## config.mk

```make
export PLATFORM = ihp-sg13g2
export DESIGN_NAME = forwarding_unit
export DESIGN_NICKNAME = d
export VERILOG_FILES = /design/src/rtl/forwarding_unit_pkg.sv /design/src/rtl/forwarding_unit_fwd_select.sv /design/src/rtl/forwarding_unit.sv
export SDC_FILE = /design/constraint.sdc
export NUM_CORES = 1
export LEC_CHECK = 0
export BUFFER_PORTS_ARGS = -buffer_cell sg13g2_buf_4
export CAP_MARGIN = 20
export CORE_MARGIN = 24
export CORE_UTILIZATION = 40
export CTS_CLUSTER_DIAMETER = 120
export DETAILED_ROUTE_END_ITERATION = 10
export GPL_TIMING_DRIVEN = 1
export SKIP_CTS_REPAIR_TIMING = 1
export SLEW_MARGIN = 30
export SYNTH_ARGS = -nofsm -noshare
export SYNTH_HDL_FRONTEND = slang
export SYNTH_HIERARCHICAL = 1
export SYNTH_SLANG_ARGS = --single-unit
```

## constraint.sdc

```tcl
create_clock -name clk -period 3.5 [get_ports clk]
set_input_delay 0.175 -clock clk [delete_from_list [all_inputs] [get_ports clk]]
set_output_delay 0.175 -clock clk [all_outputs]
set_load 0.01 [all_outputs]
```

## src/rtl/forwarding_unit_pkg.sv

```systemverilog
// Shared constants for the EX-stage operand forwarding logic.
// Select encodings drive the ALU operand muxes; 2'b11 is never produced.
package forwarding_unit_pkg;

  localparam int REG_ADDR_W = 5;

  localparam logic [1:0] FWD_REGFILE = 2'b00;
  localparam logic [1:0] FWD_EXMEM   = 2'b01;
  localparam logic [1:0] FWD_MEMWB   = 2'b10;

endpackage

```

## src/rtl/forwarding_unit_fwd_select.sv

```systemverilog
// Per-operand forwarding decision: picks the youngest in-flight writer of rs.
// Register 0 is hardwired to zero, so a write to it is never forwarded.
module fwd_select #(
  parameter int REG_ADDR_W = forwarding_unit_pkg::REG_ADDR_W
) (
  input  logic [REG_ADDR_W-1:0] rs,
  input  logic [REG_ADDR_W-1:0] ex_mem_rd,
  input  logic                  ex_mem_reg_write,
  input  logic [REG_ADDR_W-1:0] mem_wb_rd,
  input  logic                  mem_wb_reg_write,
  output logic [1:0]            sel
);
  import forwarding_unit_pkg::*;

  logic ex_mem_hit;
  logic mem_wb_hit;

  assign ex_mem_hit = ex_mem_reg_write && (ex_mem_rd != '0) && (ex_mem_rd == rs);
  assign mem_wb_hit = mem_wb_reg_write && (mem_wb_rd != '0) && (mem_wb_rd == rs);

  // EX/MEM holds the newer value, so it wins when both stages match.
  always_comb begin
    sel = FWD_REGFILE;
    if (ex_mem_hit) begin
      sel = FWD_EXMEM;
    end else if (mem_wb_hit) begin
      sel = FWD_MEMWB;
    end
  end

endmodule

```

## src/rtl/forwarding_unit.sv

```systemverilog
// Operand forwarding unit: combinational mux selects for both EX operands
// plus saturating counters of how often each forwarding path is used.
module forwarding_unit #(
  parameter int REG_ADDR_W = forwarding_unit_pkg::REG_ADDR_W,
  parameter int CNT_W      = 16
) (
  input  logic                  clk,
  input  logic                  reset,
  input  logic [REG_ADDR_W-1:0] idExRs,
  input  logic [REG_ADDR_W-1:0] idExRt,
  input  logic [REG_ADDR_W-1:0] exMemRd,
  input  logic                  exMemRegWrite,
  input  logic [REG_ADDR_W-1:0] memWbRd,
  input  logic                  memWbRegWrite,
  output logic [1:0]            operand1Control,
  output logic [1:0]            operand2Control,
  output logic [CNT_W-1:0]      exMemFwdCount,
  output logic [CNT_W-1:0]      memWbFwdCount
);
  import forwarding_unit_pkg::*;

  function automatic logic [CNT_W-1:0] sat_add(input logic [CNT_W-1:0] a,
                                               input logic [1:0]       inc);
    logic [CNT_W:0] sum;
    sum = {1'b0, a} + {{(CNT_W-1){1'b0}}, inc};
    return sum[CNT_W] ? {CNT_W{1'b1}} : sum[CNT_W-1:0];
  endfunction

  logic [1:0]       op1_raw;
  logic [1:0]       op2_raw;
  logic [1:0]       exmem_inc;
  logic [1:0]       memwb_inc;
  logic [CNT_W-1:0] exmem_cnt_p0;
  logic [CNT_W-1:0] memwb_cnt_p0;

  fwd_select #(.REG_ADDR_W(REG_ADDR_W)) u_sel_op1 (
    .rs               (idExRs),
    .ex_mem_rd        (exMemRd),
    .ex_mem_reg_write (exMemRegWrite),
    .mem_wb_rd        (memWbRd),
    .mem_wb_reg_write (memWbRegWrite),
    .sel              (op1_raw)
  );

  fwd_select #(.REG_ADDR_W(REG_ADDR_W)) u_sel_op2 (
    .rs               (idExRt),
    .ex_mem_rd        (exMemRd),
    .ex_mem_reg_write (exMemRegWrite),
    .mem_wb_rd        (memWbRd),
    .mem_wb_reg_write (memWbRegWrite),
    .sel              (op2_raw)
  );

  // Reset gates the selects immediately, without waiting for a clock edge.
  assign operand1Control = reset ? FWD_REGFILE : op1_raw;
  assign operand2Control = reset ? FWD_REGFILE : op2_raw;

  always_comb begin
    exmem_inc = {1'b0, operand1Control == FWD_EXMEM} + {1'b0, operand2Control == FWD_EXMEM};
    memwb_inc = {1'b0, operand1Control == FWD_MEMWB} + {1'b0, operand2Control == FWD_MEMWB};
  end

  // Stage p0: per-cycle event accumulation.
  always_ff @(posedge clk) begin
    if (reset) begin
      exmem_cnt_p0 <= '0;
      memwb_cnt_p0 <= '0;
    end else begin
      exmem_cnt_p0 <= sat_add(exmem_cnt_p0, exmem_inc);
      memwb_cnt_p0 <= sat_add(memwb_cnt_p0, memwb_inc);
    end
  end

  assign exMemFwdCount = exmem_cnt_p0;
  assign memWbFwdCount = memwb_cnt_p0;

endmodule

```

; ---- Word-level counts from Yosys, hierarchy flattened
; Index checks and enable logic that the tools add are counted.
[classes]
n_eq_ne = 8
reduce_logical = 8
n_addsub = 4
mux = 8
[op_table]
columns = cell, n
row1 = $add A16 B2 Y17, 2
row2 = $mux W16, 2
row3 = $eq A5 B5 Y1, 4
row4 = $mux W2, 6
row5 = $reduce_bool A5 Y1, 2
row6 = $logic_and A1 B1 Y1, 6
row7 = $add A1 B1 Y2, 2
row8 = $eq A2 B1 Y1 const B, 2
row9 = $eq A2 B2 Y1 const B, 2
[word_totals]
output_inout_bits = 36
register_bits = 32
in_bits = 24
wordCells = 30

; ---- Logic depth before layout (Yosys ltp)
; Gate-level depths: netlist of run 1.
[logic_depth]
ltp_word = 10
mapped_depth = 10
depth_no_buf = 9

; ---- By module
; Netlist of run 1, hierarchy kept.
[modules_own_cells]
columns = mod, n_inst, area_per_inst_um2, seq_area_each_um2, cells_per_inst
row1 = forwarding_unit, 1, 3300.4, 1567.6, 198
row2 = fwd_select, 2, 264.9, 0.0, 21

; ---- Worst setup path after synthesis of run 1
; OpenSTA, ideal clock, no wires.
[synth_path]
kind = input to register
from = in idExRt[0]
to = reg memwb_cnt_p0[2] (netlist: memWbFwdCount[2])
arrival_ps = 1539
path_buffers = 1
path_slack_ps = 1834
setup_ps = 127
required_time_ps = 3373
cell_stages = 10
cell_sequence = nor4_2 -> o21ai_1 -> and4_1 -> nor3_2 -> nor2b_1 -> a21oi_1 -> nor3_2 -> nand4_1 -> buf_4 -> a21oi_2
[synth_between]
elab_cells_between_ends = 11
cone_classes = 2 x add/sub / 3 x eq/ne / 4 x mux / 2 x reduce/logical
[synth_lines]
columns = item, line_no
row1 = from (decl), forwarding_unit.sv:10  ; input logic [REG_ADDR_W-1:0] idExRt,
row2 = $eq A5 B5 Y1, forwarding_unit_fwd_select.sv:18  ; assign ex_mem_hit = ex_mem_reg_write && (ex_mem_rd != '0) && (ex_mem_rd == rs);
row3 = $logic_and A1 B1 Y1, forwarding_unit_fwd_select.sv:18
row4 = named net u_sel_op2.ex_mem_hit, forwarding_unit_fwd_select.sv:15  ; logic ex_mem_hit;
row5 = $mux W2, forwarding_unit_fwd_select.sv:24  ; if (ex_mem_hit) begin
row6 = named net op2_raw[1], forwarding_unit.sv:30  ; logic [1:0] op2_raw;
row7 = $mux W2, forwarding_unit.sv:56  ; assign operand2Control = reset ? FWD_REGFILE : op2_raw;
row8 = $eq A2 B2 Y1, forwarding_unit.sv:60  ; memwb_inc = {1'b0, operand1Control == FWD_MEMWB} + {1'b0, operand2Control == FWD_MEMWB};
row9 = $add A1 B1 Y2, forwarding_unit.sv:60
row10 = $add A16 B2 Y17, forwarding_unit.sv:25  ; sum = {1'b0, a} + {{(CNT_W-1){1'b0}}, inc};
row11 = $mux W16, forwarding_unit.sv:26  ; return sum[CNT_W] ? {CNT_W{1'b1}} : sum[CNT_W-1:0];
row12 = to (signal assigned), forwarding_unit.sv:70  ; memwb_cnt_p0 <= sat_add(memwb_cnt_p0, memwb_inc);
row13 = to (decl), forwarding_unit.sv:34  ; logic [CNT_W-1:0] memwb_cnt_p0;
; The timed path passes the listed nets, and every way through them passes these cells.
; A chain may end at the register's enable or synchronous reset.

; ---- Worst setup path after layout of run 1
[layout_path]
from = in idExRs[0]
to = reg memwb_cnt_p0[6] (netlist: memWbFwdCount[6])
[layout_between]
elab_cells_between_ends = 11
cone_classes = 2 x add/sub / 3 x eq/ne / 4 x mux / 2 x reduce/logical
[layout_lines]
columns = item, line_no
row1 = from (decl), forwarding_unit.sv:9  ; input logic [REG_ADDR_W-1:0] idExRs,
row2 = $eq A5 B5 Y1, forwarding_unit_fwd_select.sv:18
row3 = $logic_and A1 B1 Y1, forwarding_unit_fwd_select.sv:18
row4 = $mux W2, forwarding_unit_fwd_select.sv:24
row5 = named net op1_raw[0], forwarding_unit.sv:29  ; logic [1:0] op1_raw;
row6 = $mux W2, forwarding_unit.sv:55  ; assign operand1Control = reset ? FWD_REGFILE : op1_raw;
row7 = $eq A2 B2 Y1, forwarding_unit.sv:60
row8 = $add A1 B1 Y2, forwarding_unit.sv:60
row9 = $add A16 B2 Y17, forwarding_unit.sv:25
row10 = $mux W16, forwarding_unit.sv:26
; The timed path passes the listed nets, and every way through them passes these cells.

==> summary.txt, run 1 <==
Status
  – Status: finished, final reports clean

Power
  – PD cells: 144 mW/mm^2
  – Overall Power: 723 uW
  – Pleak: approximately 290 nW
  – VDD IR max: 1.42 mV

Setup path
  – Critical Path RT: 3590 ps
  – Critical path class: in2reg
  – Maximum fanout along the worst path: 8
  – Critical Path Start Type: input port
  – Crit path DAT: 2160 ps
  – Crit end category: flop
  – Delay of the slowest critical-path stage: 440 ps
  – CP cell instances: buf_4 -> nor4_2 -> o21ai_1 -> and4_1 -> nor3_2 -> nor2b_1 -> a21oi_1 -> nor3_2 -> nand4_1 -> buf_1 -> a21oi_2
  – Crit-path slowest cell: nand4_1
  – Top cell by count, worst path: nor3_2

STA
  – Pins over their fanout limit: 0
  – Final Max Slew Viols: 0
  – Period minus WS final: 2070 ps
  – Clk_skew: 3.69 ps
  – Max_slew headroom: 0.836
  – Setup_tns: 0 ps
  – Slew @ Worst Pin: 411 ps
  – Max Fclk: 0.483 GHz
  – Fin. Hold Viols: 0
  – Final Cycle Share: 0.592
  – Final Setup Violations: 0
  – RSZ-0062 raised after global routing: false

Finish
  – Antenna cells: 0
  – Fraction of layout cells with a size suffix above 1: 0.254
  – Fin nets: 364
  – Area grow syn2layout: 31.3%
  – Non-filler cells, final: roughly 340
  – Fillers: between 500 and 600
  – Finished Core Util: 0.546
  – Most frequent cells in the layout: buf_4 (68), dfrbpq_1 (32), tiehi (32)
  – Most common cell after layout, fill and taps aside: buf_4
  – Design area: 0.00503 mm^2

Detailed routing
  – Post-DRT Antenna Nets: 0
  – First drt pass iteration count: 4
  – First-iteration detailed-routing DRC count: between 100 and 150
  – Post-DR vias/cell: about 5.6
  – DRC Markers: 0
  – WL/cell: around 23 um
  – Via count: 1885
  – Total Wirelength: 7.91 mm

Yosys
  – Register area share after synthesis: 0.409
  – Post-Syn Area per Cell: 16.0 um^2
  – Synthesized cell area: 0.00383 mm^2
  – #FFs+latches synth: 32
  – Gate Count Post-Synth: 240
  – Main flop type after synthesis: dfrbpq_1
  – Library cells used by synthesis: 30
  – Ys Warns: 5

Global route
  – Global route overflow: 0
  – Largest net degree at the start of global routing: 9
  – First-pass GRT wire length: 12.5 mm
  – Total global-route track usage: 0.0522
  – Vias in the first global route: 1947
  – Initial antenna violation count: 0

Place
  – Gpl congestion: 0.509
  – Placed cell area: 0.00490 mm^2
  – Final HPWL DP: 6.54 mm
  – # port buffers: 59
  – Placed Instances: approximately 330

Clock tree
  – Clk sink count: 32
  – H-tree depth: 3
  – Clock transition at path regs: 40 ps
  – CTS Buffer Depth: 2
  – CTS tree: done
  – Clock latency on the worst-skew pair: 220 ps
  – CTS buffer count: 9
  – Clock Tree Root: buf_4

Die
  – Die width: 146 um
  – Core ar.: roughly 0.009 mm^2
  – Die Y: between 100 and 150 um
  – Row Count: 25
  – Number of I/O pins: 60
  – Die footprint: 0.0213 mm^2
  – Starting Density: 0.416
  – Tapcells: 0

Flow run
  – Max-cap violations: 0

Min path
  – Hold Path Class: in2reg
==> kinds of logic (layout without fill, tap and decap cells) <==
family | count (synthesis) | in the layout | share of synthesized area
simple gates | 110 | 110 | 0.295
buf+inv | 14 | 81 | 0.0261
mux | 1 | 1 | 0.00474
other cells | 1 | 32 | 0.00189
compound gates | 45 | 45 | 0.123
flops | 32 | 32 | 0.409
xor+xnor | 37 | 37 | 0.140
==> synth_stat cells (all sizes together) (5+ instances only) <==
cell type,instances,share of area
nor2,7,0.013
nor4,11,0.040
o21ai,8,0.019
a21oi,32,0.087
nor3,17,0.050
inv,5,0.0071
buf,9,0.019
nand4,8,0.023
xnor2,16,0.061
dfrbpq,32,0.41
xor2,21,0.080
and4,8,0.030
nand3,18,0.043
nor2b,14,0.034
nand2,14,0.027
==> state kept, by name, summed over array words and instances (netlist names) <==
signal         count
exMemFwdCount     16
memWbFwdCount     16
==> path summary, 6_finish.rpt <==
path | from | endpoint | slack, ps | cells after the start
worst min register to register | memWbFwdCount[15] | memWbFwdCount[15] | 320 | 2
worst max-delay path | idExRs[0] | memWbFwdCount[6] | 1430 | 11
worst max register to register | memWbFwdCount[4] | memWbFwdCount[6] | 1710 | 6
worst min-delay path | reset | exMemFwdCount[5] | 110 | 2
==> layer usage <==
| metal | vias to the layer above | wire (um) | global-route usage |
|---|---|---|---|
| Metal1 | 1056 | - | - |
| Metal2 | 802 | 4460 | 0.137 |
| Metal3 | 27 | 3340 | 0.0788 |
| Metal4 | 0 | 112 | 0 |
| Metal5 | - | 0 | 0 |
==> area by class of cell <==
class                      instances  area, um^2  area share
clock buffer                       9         131      0.0260
inverter                           5        27.2     0.00541
tie                               32         232      0.0462
timing repair buffer              67         914       0.182
multi-input combinational        193        2160       0.429
sequential                        32        1570       0.312
==> metrics by stage <==
| stage | setup WS, ps | hold slack (ps) |
|---|---|---|
| 5_1_grt | 1270 | 81.1 |
| 4_1_cts | 1460 | 93.5 |
| 3_5_place_dp | 1230 | 304 |
| 3_3_place_gp | 1340 | 309 |
| 2_1_floorplan | 1830 | 306 |
| 6_report | 1430 | 105 |
==> critical path, delay by kind of cell <==
kind | cells | cell delay, ps
buffers and inverters | 2 | 330
and+or+nand+nor | 6 | 1320
AOI/OAI and AO/OA | 3 | 330
==> power breakdown <==
group | internal (mW) | total (mW) | switching, mW
logic | 0.0257 | 0.0527 | 0.0270
registers | 0.495 | 0.496 | 0.000788
clock network | 0.0938 | 0.174 | 0.0805
total | 0.615 | 0.723 | 0.108
Note: power is estimated with default switching activity, not from simulation.
==> run 2, diff against run 1 <==
==> constraint.sdc (replaced) <==
create_clock -name clk -period 1.94 [get_ports clk]
set_input_delay 0.097 -clock clk [delete_from_list [all_inputs] [get_ports clk]]
set_output_delay 0.097 -clock clk [all_outputs]
set_load 0.01 [all_outputs]
==> summary.txt, run 2 (synthesis gave the netlist of run 1 again) <==
Status
  – Status: finished, final reports clean

Place
  – Placed Instances: 333 (+1.2%)
  – Final HPWL DP: 6.61 mm (+1.1%)
  – # port buffers: 59 (unchanged)
  – Gpl congestion: 0.506 (-0.55%)
  – Post-place setup slack: 145 ps (-1090 ps)

Clock tree
  – Clock latency on the worst-skew pair: 220 ps (about the same)
  – CTS tree: done
  – CTS buffer count: 9 (unchanged)
  – Clk sink count: 32 (unchanged)
  – CTS Buffer Depth: 2 (unchanged)
  – Clock Tree Root: buf_4
  – Clock transition at path regs: 40 ps (about the same)
  – H-tree depth: 3 (unchanged)

Setup path
  – Crit path DAT: 1650 ps (-510 ps)
  – Worst path depth: 11 (unchanged)
  – Critical path class: in2reg
  – Delay of the slowest critical-path stage: 210 ps (-230 ps)
  – CP cell instances: buf_4 -> nor4_2 -> o21ai_1 -> and4_1 -> nor3_2 -> nor2b_1 -> a21oi_1 -> nor3_2 -> nand4_1 -> buf_1 -> a21oi_1
  – CP top delay family: simple AND/OR/NAND/NOR gates
  – CP Buf/Inv Count: 2 (unchanged)
  – Flop-to-flop setup slack: 510 ps (-1200 ps)
  – R2R Path End: exMemFwdCount[3]
  – Maximum fanout along the worst path: 6 (-2)
  – Worst reg2reg path depth: 6 (unchanged)
  – Critical Path Start Type: input port
  – Critical Path End: memWbFwdCount[1]
  – Crit-path slowest cell: nor2b_1
  – Crit end category: flop
  – Critical Path RT: 2030 ps (-1560 ps)
  – Reg-to-reg startpoint: exMemFwdCount[3]
  – CP startpoint: idExRt[0]

Detailed routing
  – First-iteration detailed-routing DRC count: 129 (+0.78%)
  – DRC Markers: 0 (unchanged)
  – WL/cell: 23.4 um (about the same)
  – Via count: 1910 (+1.3%)
  – Post-DRT Antenna Nets: 0 (unchanged)
  – Post-DR vias/cell: 5.58 (+0.14%)
  – First drt pass iteration count: 4 (unchanged)
  – Total Wirelength: 8.00 mm (+1.2%)

Power
  – Seq pwr share: 0.685 (about the same)
  – Clock power share: 0.241 (about the same)
  – Pleak: 283 nW (-1.4%)
  – VDD IR max: 3.29 mV (+130%)
  – Switching share of total power: 0.151 (+0.000915)
  – Net Switching: 197 uW (+82%)
  – PD cells: 258 mW/mm^2 (+80%)
  – Share of total power in combinational logic: 0.074 (about the same)
  – Internal Power: 1.11 mW (+80%)
  – Overall Power: 1.31 mW (+81%)

STA
  – Setup_tns: 0 ps (unchanged)
  – Final Max Slew Viols: 0 (unchanged)
  – Pins over their fanout limit: 0 (unchanged)
  – Setup ws final: 381 ps (-1050 ps)
  – Period minus WS final: roughly 1600 ps
  – Fin. Hold Viols: 0 (unchanged)
  – Slew @ Worst Pin: 309 ps (-101 ps)
  – Max_slew headroom: 0.877 (+0.0405)
  – Final Setup Violations: 0 (unchanged)
  – Max Fclk: around 0.64 GHz
  – Clk_skew: 3.55 ps (-0.143 ps)
  – RSZ-0062 raised after global routing: false
  – Final Cycle Share: 0.804

Finish
  – Area grow syn2layout: 32.0%
  – Most common cell after layout, fill and taps aside: buf_4
  – Non-filler cells, final: 342 (+1.2%)
  – Most frequent cells in the layout: buf_4 (68), dfrbpq_1 (32), tiehi (32)
  – Fraction of layout cells with a size suffix above 1: 0.251 (-0.00298)
  – Antenna cells: 0 (unchanged)
  – Fillers: 540 (+0.75%)
  – Fin nets: 368 (+1.1%)

Global route
  – First-pass GRT wire length: 13.0 mm (+4.0%)
  – Global route overflow: 0 (unchanged)
  – Initial antenna violation count: 0 (unchanged)
  – Largest net degree at the start of global routing: 9 (unchanged)
  – Vias in the first global route: 1995 (+2.5%)
  – Total global-route track usage: 0.0540 (+0.00177)

Die
  – Die width: 146 um (unchanged)
  – Number of I/O pins: 60 (unchanged)
  – Starting Density: 0.416 (unchanged)
  – Row Count: 25 (unchanged)
  – Die Y: 146 um (unchanged)
  – Die footprint: 0.0213 mm^2 (unchanged)
  – Core ar.: 0.00921 mm^2 (unchanged)
  – Tapcells: 0 (unchanged)

Min path
  – Hold Path Class: in2reg

Flow run
  – Max-cap violations: 0 (unchanged)
-- run 2: power by group through the flow --
stage               Clock [mW]  Sequential (mW)  Combinational, mW
floorplan                    0            0.905             0.0468
global placement             0            0.905             0.0952
detailed placement           0            0.905             0.0954
CTS                      0.331            0.895             0.0958
global route             0.356            0.894              0.107
finish                   0.315            0.895             0.0963
-- run 2: per-stage QoR --
step | cell area, um^2 | hold WS, ps | util
finish | 5060 | 50.1 | 0.549
CTS | 5060 | 42.0 | 0.549
global route | 5060 | 39.2 | 0.549
floorplan | 4060 | 263 | -
global placement | 4930 | 281 | 0.535
detailed placement | 4930 | 283 | 0.535
-- run 2: worst min path at each step --
stage | to | cells past startpoint | from | slack [ps]
5_1_grt | memWbFwdCount[11] | 2 | reset | 40
2_1_floorplan | exMemFwdCount[6] | 3 | reset | 260
3_5_place_dp | memWbFwdCount[13] | 2 | reset | 280
6_report | memWbFwdCount[13] | 2 | reset | 50
4_1_cts | memWbFwdCount[13] | 2 | reset | 40
3_3_place_gp | memWbFwdCount[13] | 2 | reset | 280
-- run 2: cell type report --
| class | count | area (um^2) | share of cell area |
|---|---|---|---|
| Multi-Input combinational cell | 193 | 2160 | 0.426 |
| Sequential cell | 32 | 1570 | 0.310 |
| Timing Repair Buffer | 71 | 943 | 0.187 |
| Tie cell | 32 | 232 | 0.0459 |
| Clock buffer | 9 | 131 | 0.0258 |
| Inverter | 5 | 27.2 | 0.00538 |
-- run 2: per-layer routing --
metal,track usage,wire (um),share of wire
Metal2,0.144,4500,0.56
Metal3,0.0796,3350,0.42
Metal5,0,0,0
Metal4,0,154,0.019
==> run 3, diff against run 2 <==
--- a/config.mk
+++ b/config.mk
@@ -5,6 +5,7 @@
 export SDC_FILE = /design/constraint.sdc
 export NUM_CORES = 1
 export LEC_CHECK = 0
+export ABC_AREA = 1
 export BUFFER_PORTS_ARGS = -buffer_cell sg13g2_buf_4
 export CAP_MARGIN = 20
 export CORE_MARGIN = 24
@@ -12,6 +13,7 @@
 export CTS_CLUSTER_DIAMETER = 120
 export DETAILED_ROUTE_END_ITERATION = 10
 export GPL_TIMING_DRIVEN = 1
+export PLACE_DENSITY = 0.66
 export SKIP_CTS_REPAIR_TIMING = 1
 export SLEW_MARGIN = 30
 export SYNTH_ARGS = -nofsm -noshare
==> constraint.sdc (replaced) <==
create_clock -name clk -period 1.27 [get_ports clk]
set_input_delay 0.0635 -clock clk [delete_from_list [all_inputs] [get_ports clk]]
set_output_delay 0.0635 -clock clk [all_outputs]
set_load 0.01 [all_outputs]
==> summary.txt, run 3 <==
Global route
  – First-pass GRT wire length: 12.8 mm (-1.8%)
  – Largest net degree at the start of global routing: 9 (unchanged)
  – Initial antenna violation count: 0 (unchanged)
  – Total global-route track usage: 0.0535 (-0.000467)
  – Vias in the first global route: 2058 (+3.2%)
  – Global route overflow: 0 (unchanged)

Detailed routing
  – Post-DRT Antenna Nets: 0 (unchanged)
  – WL/cell: 18.8 um (-19%)
  – First drt pass iteration count: 4 (unchanged)
  – Post-DR vias/cell: 4.76 (-15%)
  – DRC Markers: 0 (unchanged)
  – First-iteration detailed-routing DRC count: 159 (+23%)
  – Via count: 2044 (+7.0%)
  – Total Wirelength: 8.09 mm (+1.0%)

Clock tree
  – Clk sink count: 32 (unchanged)
  – CTS Buffer Depth: 2 (unchanged)
  – H-tree depth: 3 (unchanged)
  – Clock Tree Root: buf_4
  – CTS buffer count: 9 (unchanged)
  – CTS tree: done
  – Clock transition at path regs: 40 ps (about the same)
  – Clock latency on the worst-skew pair: 210 ps (about the same)

Power
  – Switching share of total power: 0.158 (+0.00742)
  – Net Switching: 322 uW (+64%)
  – PD cells: 362 mW/mm^2 (+40%)
  – Pleak: 227 nW (-20%)
  – Clock power share: 0.240 (about the same)
  – Seq pwr share: 0.669 (-0.016)
  – Share of total power in combinational logic: 0.091 (+0.017)
  – VDD IR max: 5.26 mV (+60%)
  – Overall Power: 2.04 mW (+56%)
  – Internal Power: 1.72 mW (+55%)

Finish
  – Area grow syn2layout: 50.5%
  – Finished Core Util: 0.643 (+0.0937)
  – Design area: 0.00563 mm^2 (+11%)
  – Fin nets: 455 (+24%)
  – Antenna cells: 0 (unchanged)
  – Most common cell after layout, fill and taps aside: buf_1
  – Fraction of layout cells with a size suffix above 1: 0.310 (+0.0586)
  – Non-filler cells, final: 429 (+25%)
  – Fillers: 501 (-7.2%)
  – Most frequent cells in the layout: buf_1 (67), buf_4 (62), inv_1 (32), dfrbpq_1 (32), tiehi (32)

Yosys
  – Post-synth top area share: 0.419 (+0.0101)
  – Register area share after synthesis: 0.419 (+0.0101)
  – Post-Syn Area per Cell: 14.2 um^2 (-11%)
  – #FFs+latches synth: 32 (unchanged)
  – Library cells used by synthesis: 23 (-23%)
  – Main flop type after synthesis: dfrbpq_1
  – Most frequent cell after synthesis: inv_1
  – Post-synth top cells: inv_1 (38), nand2_1 (34), dfrbpq_1 (32), a21oi_1 (31), xnor2_1 (24)
  – Ys Warns: 5 (unchanged)
  – Ranking of synthesized cells by area: dfrbpq_1 (42%), xnor2_1 (9.3%), a21oi_1 (7.5%)
  – Gate Count Post-Synth: 264 (+10%)
  – Synthesized cell area: 0.00374 mm^2 (-2.4%)
  – Cell taking the most area after synthesis: dfrbpq_1

Place
  – # port buffers: 59 (unchanged)
  – Gpl congestion: 0.503 (-0.59%)
  – Placed cell area: 0.00517 mm^2 (+5.0%)
  – Placed Instances: 407 (+22%)
  – Final HPWL DP: 6.79 mm (+2.7%)
  – Post-place setup slack: -885 ps (-1030 ps)

Setup path
  – Crit end category: flop
  – Critical path class: in2reg
  – Critical Path Start Type: input port
  – Delay of the slowest critical-path stage: 180 ps (-30 ps)
  – Crit path DAT: 1950 ps (+300 ps)
  – Critical Path RT: 1360 ps (-670 ps)
  – CP cell instances: buf_8 -> xnor2_1 -> nand2_1 -> nor2b_2 -> nand3_1 -> nor2_2 -> buf_1 -> nand3_1 -> nor2_2 -> a21oi_2 -> nor3_2 -> nand4_1 -> nor3_2 -> nand4_1 -> buf_1 -> nor3_2 -> nand4_1 -> buf_2 -> buf_2 -> a21oi_1
  – Crit-path slowest cell: nand4_1
  – Maximum fanout along the worst path: 4 (-2)

STA
  – Final Max Slew Viols: 0 (unchanged)
  – Fin. Hold Viols: 0 (unchanged)
  – Period minus WS final: 1860 ps
  – Max_slew headroom: 0.917 (+0.0402)
  – Clk_skew: 3.70 ps (+0.153 ps)
  – Final Setup Violations: 32 (+32)
  – Setup ws final: -588 ps (-969 ps)
  – Max Fclk: 0.538 GHz
  – Slew @ Worst Pin: 209 ps (-101 ps)
  – RSZ-0062 raised after global routing: true
  – Pins over their fanout limit: 0 (unchanged)
  – Final Cycle Share: 1.46

Status
  – Violated checks: setup timing
  – Status: finished, violations left

Die
  – Die footprint: 0.0209 mm^2 (-1.6%)
  – Tapcells: 0 (unchanged)
  – Core ar.: 0.00875 mm^2 (-4.9%)
  – Number of I/O pins: 60 (unchanged)
  – Die width: 145 um (-0.82%)
  – Row Count: 24 (-4.0%)
  – Starting Density: 0.427 (+0.0111)
  – Die Y: 145 um (-0.82%)

Flow run
  – Max-cap violations: 0 (unchanged)

Min path
  – Hold Path Class: in2reg
run 3: cell count changes in the layout (fill, tap and decap cells not counted), moves of 9 or more:
| cell | change |
|---|---|
| nor2_1 | +9 |
| nand2_1 | +15 |
| nor2_2 | +10 |
| xor2_1 | -21 |
| a21oi_2 | +14 |
| nand2b_1 | +9 |
| buf_1 | +55 |
| nor3_1 | -12 |
| inv_1 | +27 |
run 3: critical path, delay by kind of cell:
| kind | cells | cell delay [ps] |
|---|---|---|
| and+or+nand+nor | 12 | 1230 |
| AOI/OAI and AO/OA | 2 | 120 |
| buffers and inverters | 5 | 460 |
| xor gates and xnor gates | 1 | 80 |
run 3: layout make-up:
cell class / instances / area [um^2] / area share
multi-input combinational: 182 / 1930 / 0.343
timing repair buffer: 133 / 1510 / 0.269
sequential: 32 / 1570 / 0.279
inverter: 41 / 254 / 0.0451
clock buffer: 9 / 131 / 0.0232
tie: 32 / 232 / 0.0413
run 3: per-stage QoR:
step / hold WS [ps] / setup TNS (ps)
2_1_floorplan: 182 / -25410
3_3_place_gp: 304 / -23060
3_5_place_dp: 307 / -24250
4_1_cts: 144 / -17220
5_1_grt: 150 / -23510
6_report: 145 / -17370
run 3: power by group through the flow:
stage	clock network [mW]	logic, mW	registers (mW)
final	0.489	0.185	1.36
after global routing	0.552	0.207	1.36
after CTS	0.508	0.163	1.36
after detailed placement	0	0.162	1.38
after global placement	0	0.159	1.38
after floorplan	0	0.0875	1.38
run 3: logic make-up after synthesis:
logic type | Yosys count | share of synthesized area
AND/OR/NAND/NOR | 106 | 0.254
AO/OA/AOI/OAI | 52 | 0.137
buffers and inverters | 49 | 0.0937
flip-flops | 32 | 0.419
XOR/XNOR | 24 | 0.0932
other | 1 | 0.00194
run 3: per-layer routing:
metal | vias to the layer above | wire length [um] | track usage
Metal3 | 29 | 3370 | 0.0811
Metal1 | 1171 | - | -
Metal2 | 844 | 4570 | 0.140
Metal5 | - | 0 | 0
Metal4 | 0 | 149 | 0
run 3: path summary, 6_finish.rpt:
| path | cells after the start | slack [ps] | end | start |
|---|---|---|---|---|
| setup reg to reg | 13 | -350 | memWbFwdCount[12] | memWbFwdCount[0] |
| hold / removal | 5 | 140 | memWbFwdCount[14] | reset |
| setup / recovery | 20 | -590 | memWbFwdCount[12] | memWbRd[1] |
| hold reg to reg | 2 | 340 | memWbFwdCount[15] | memWbFwdCount[15] |
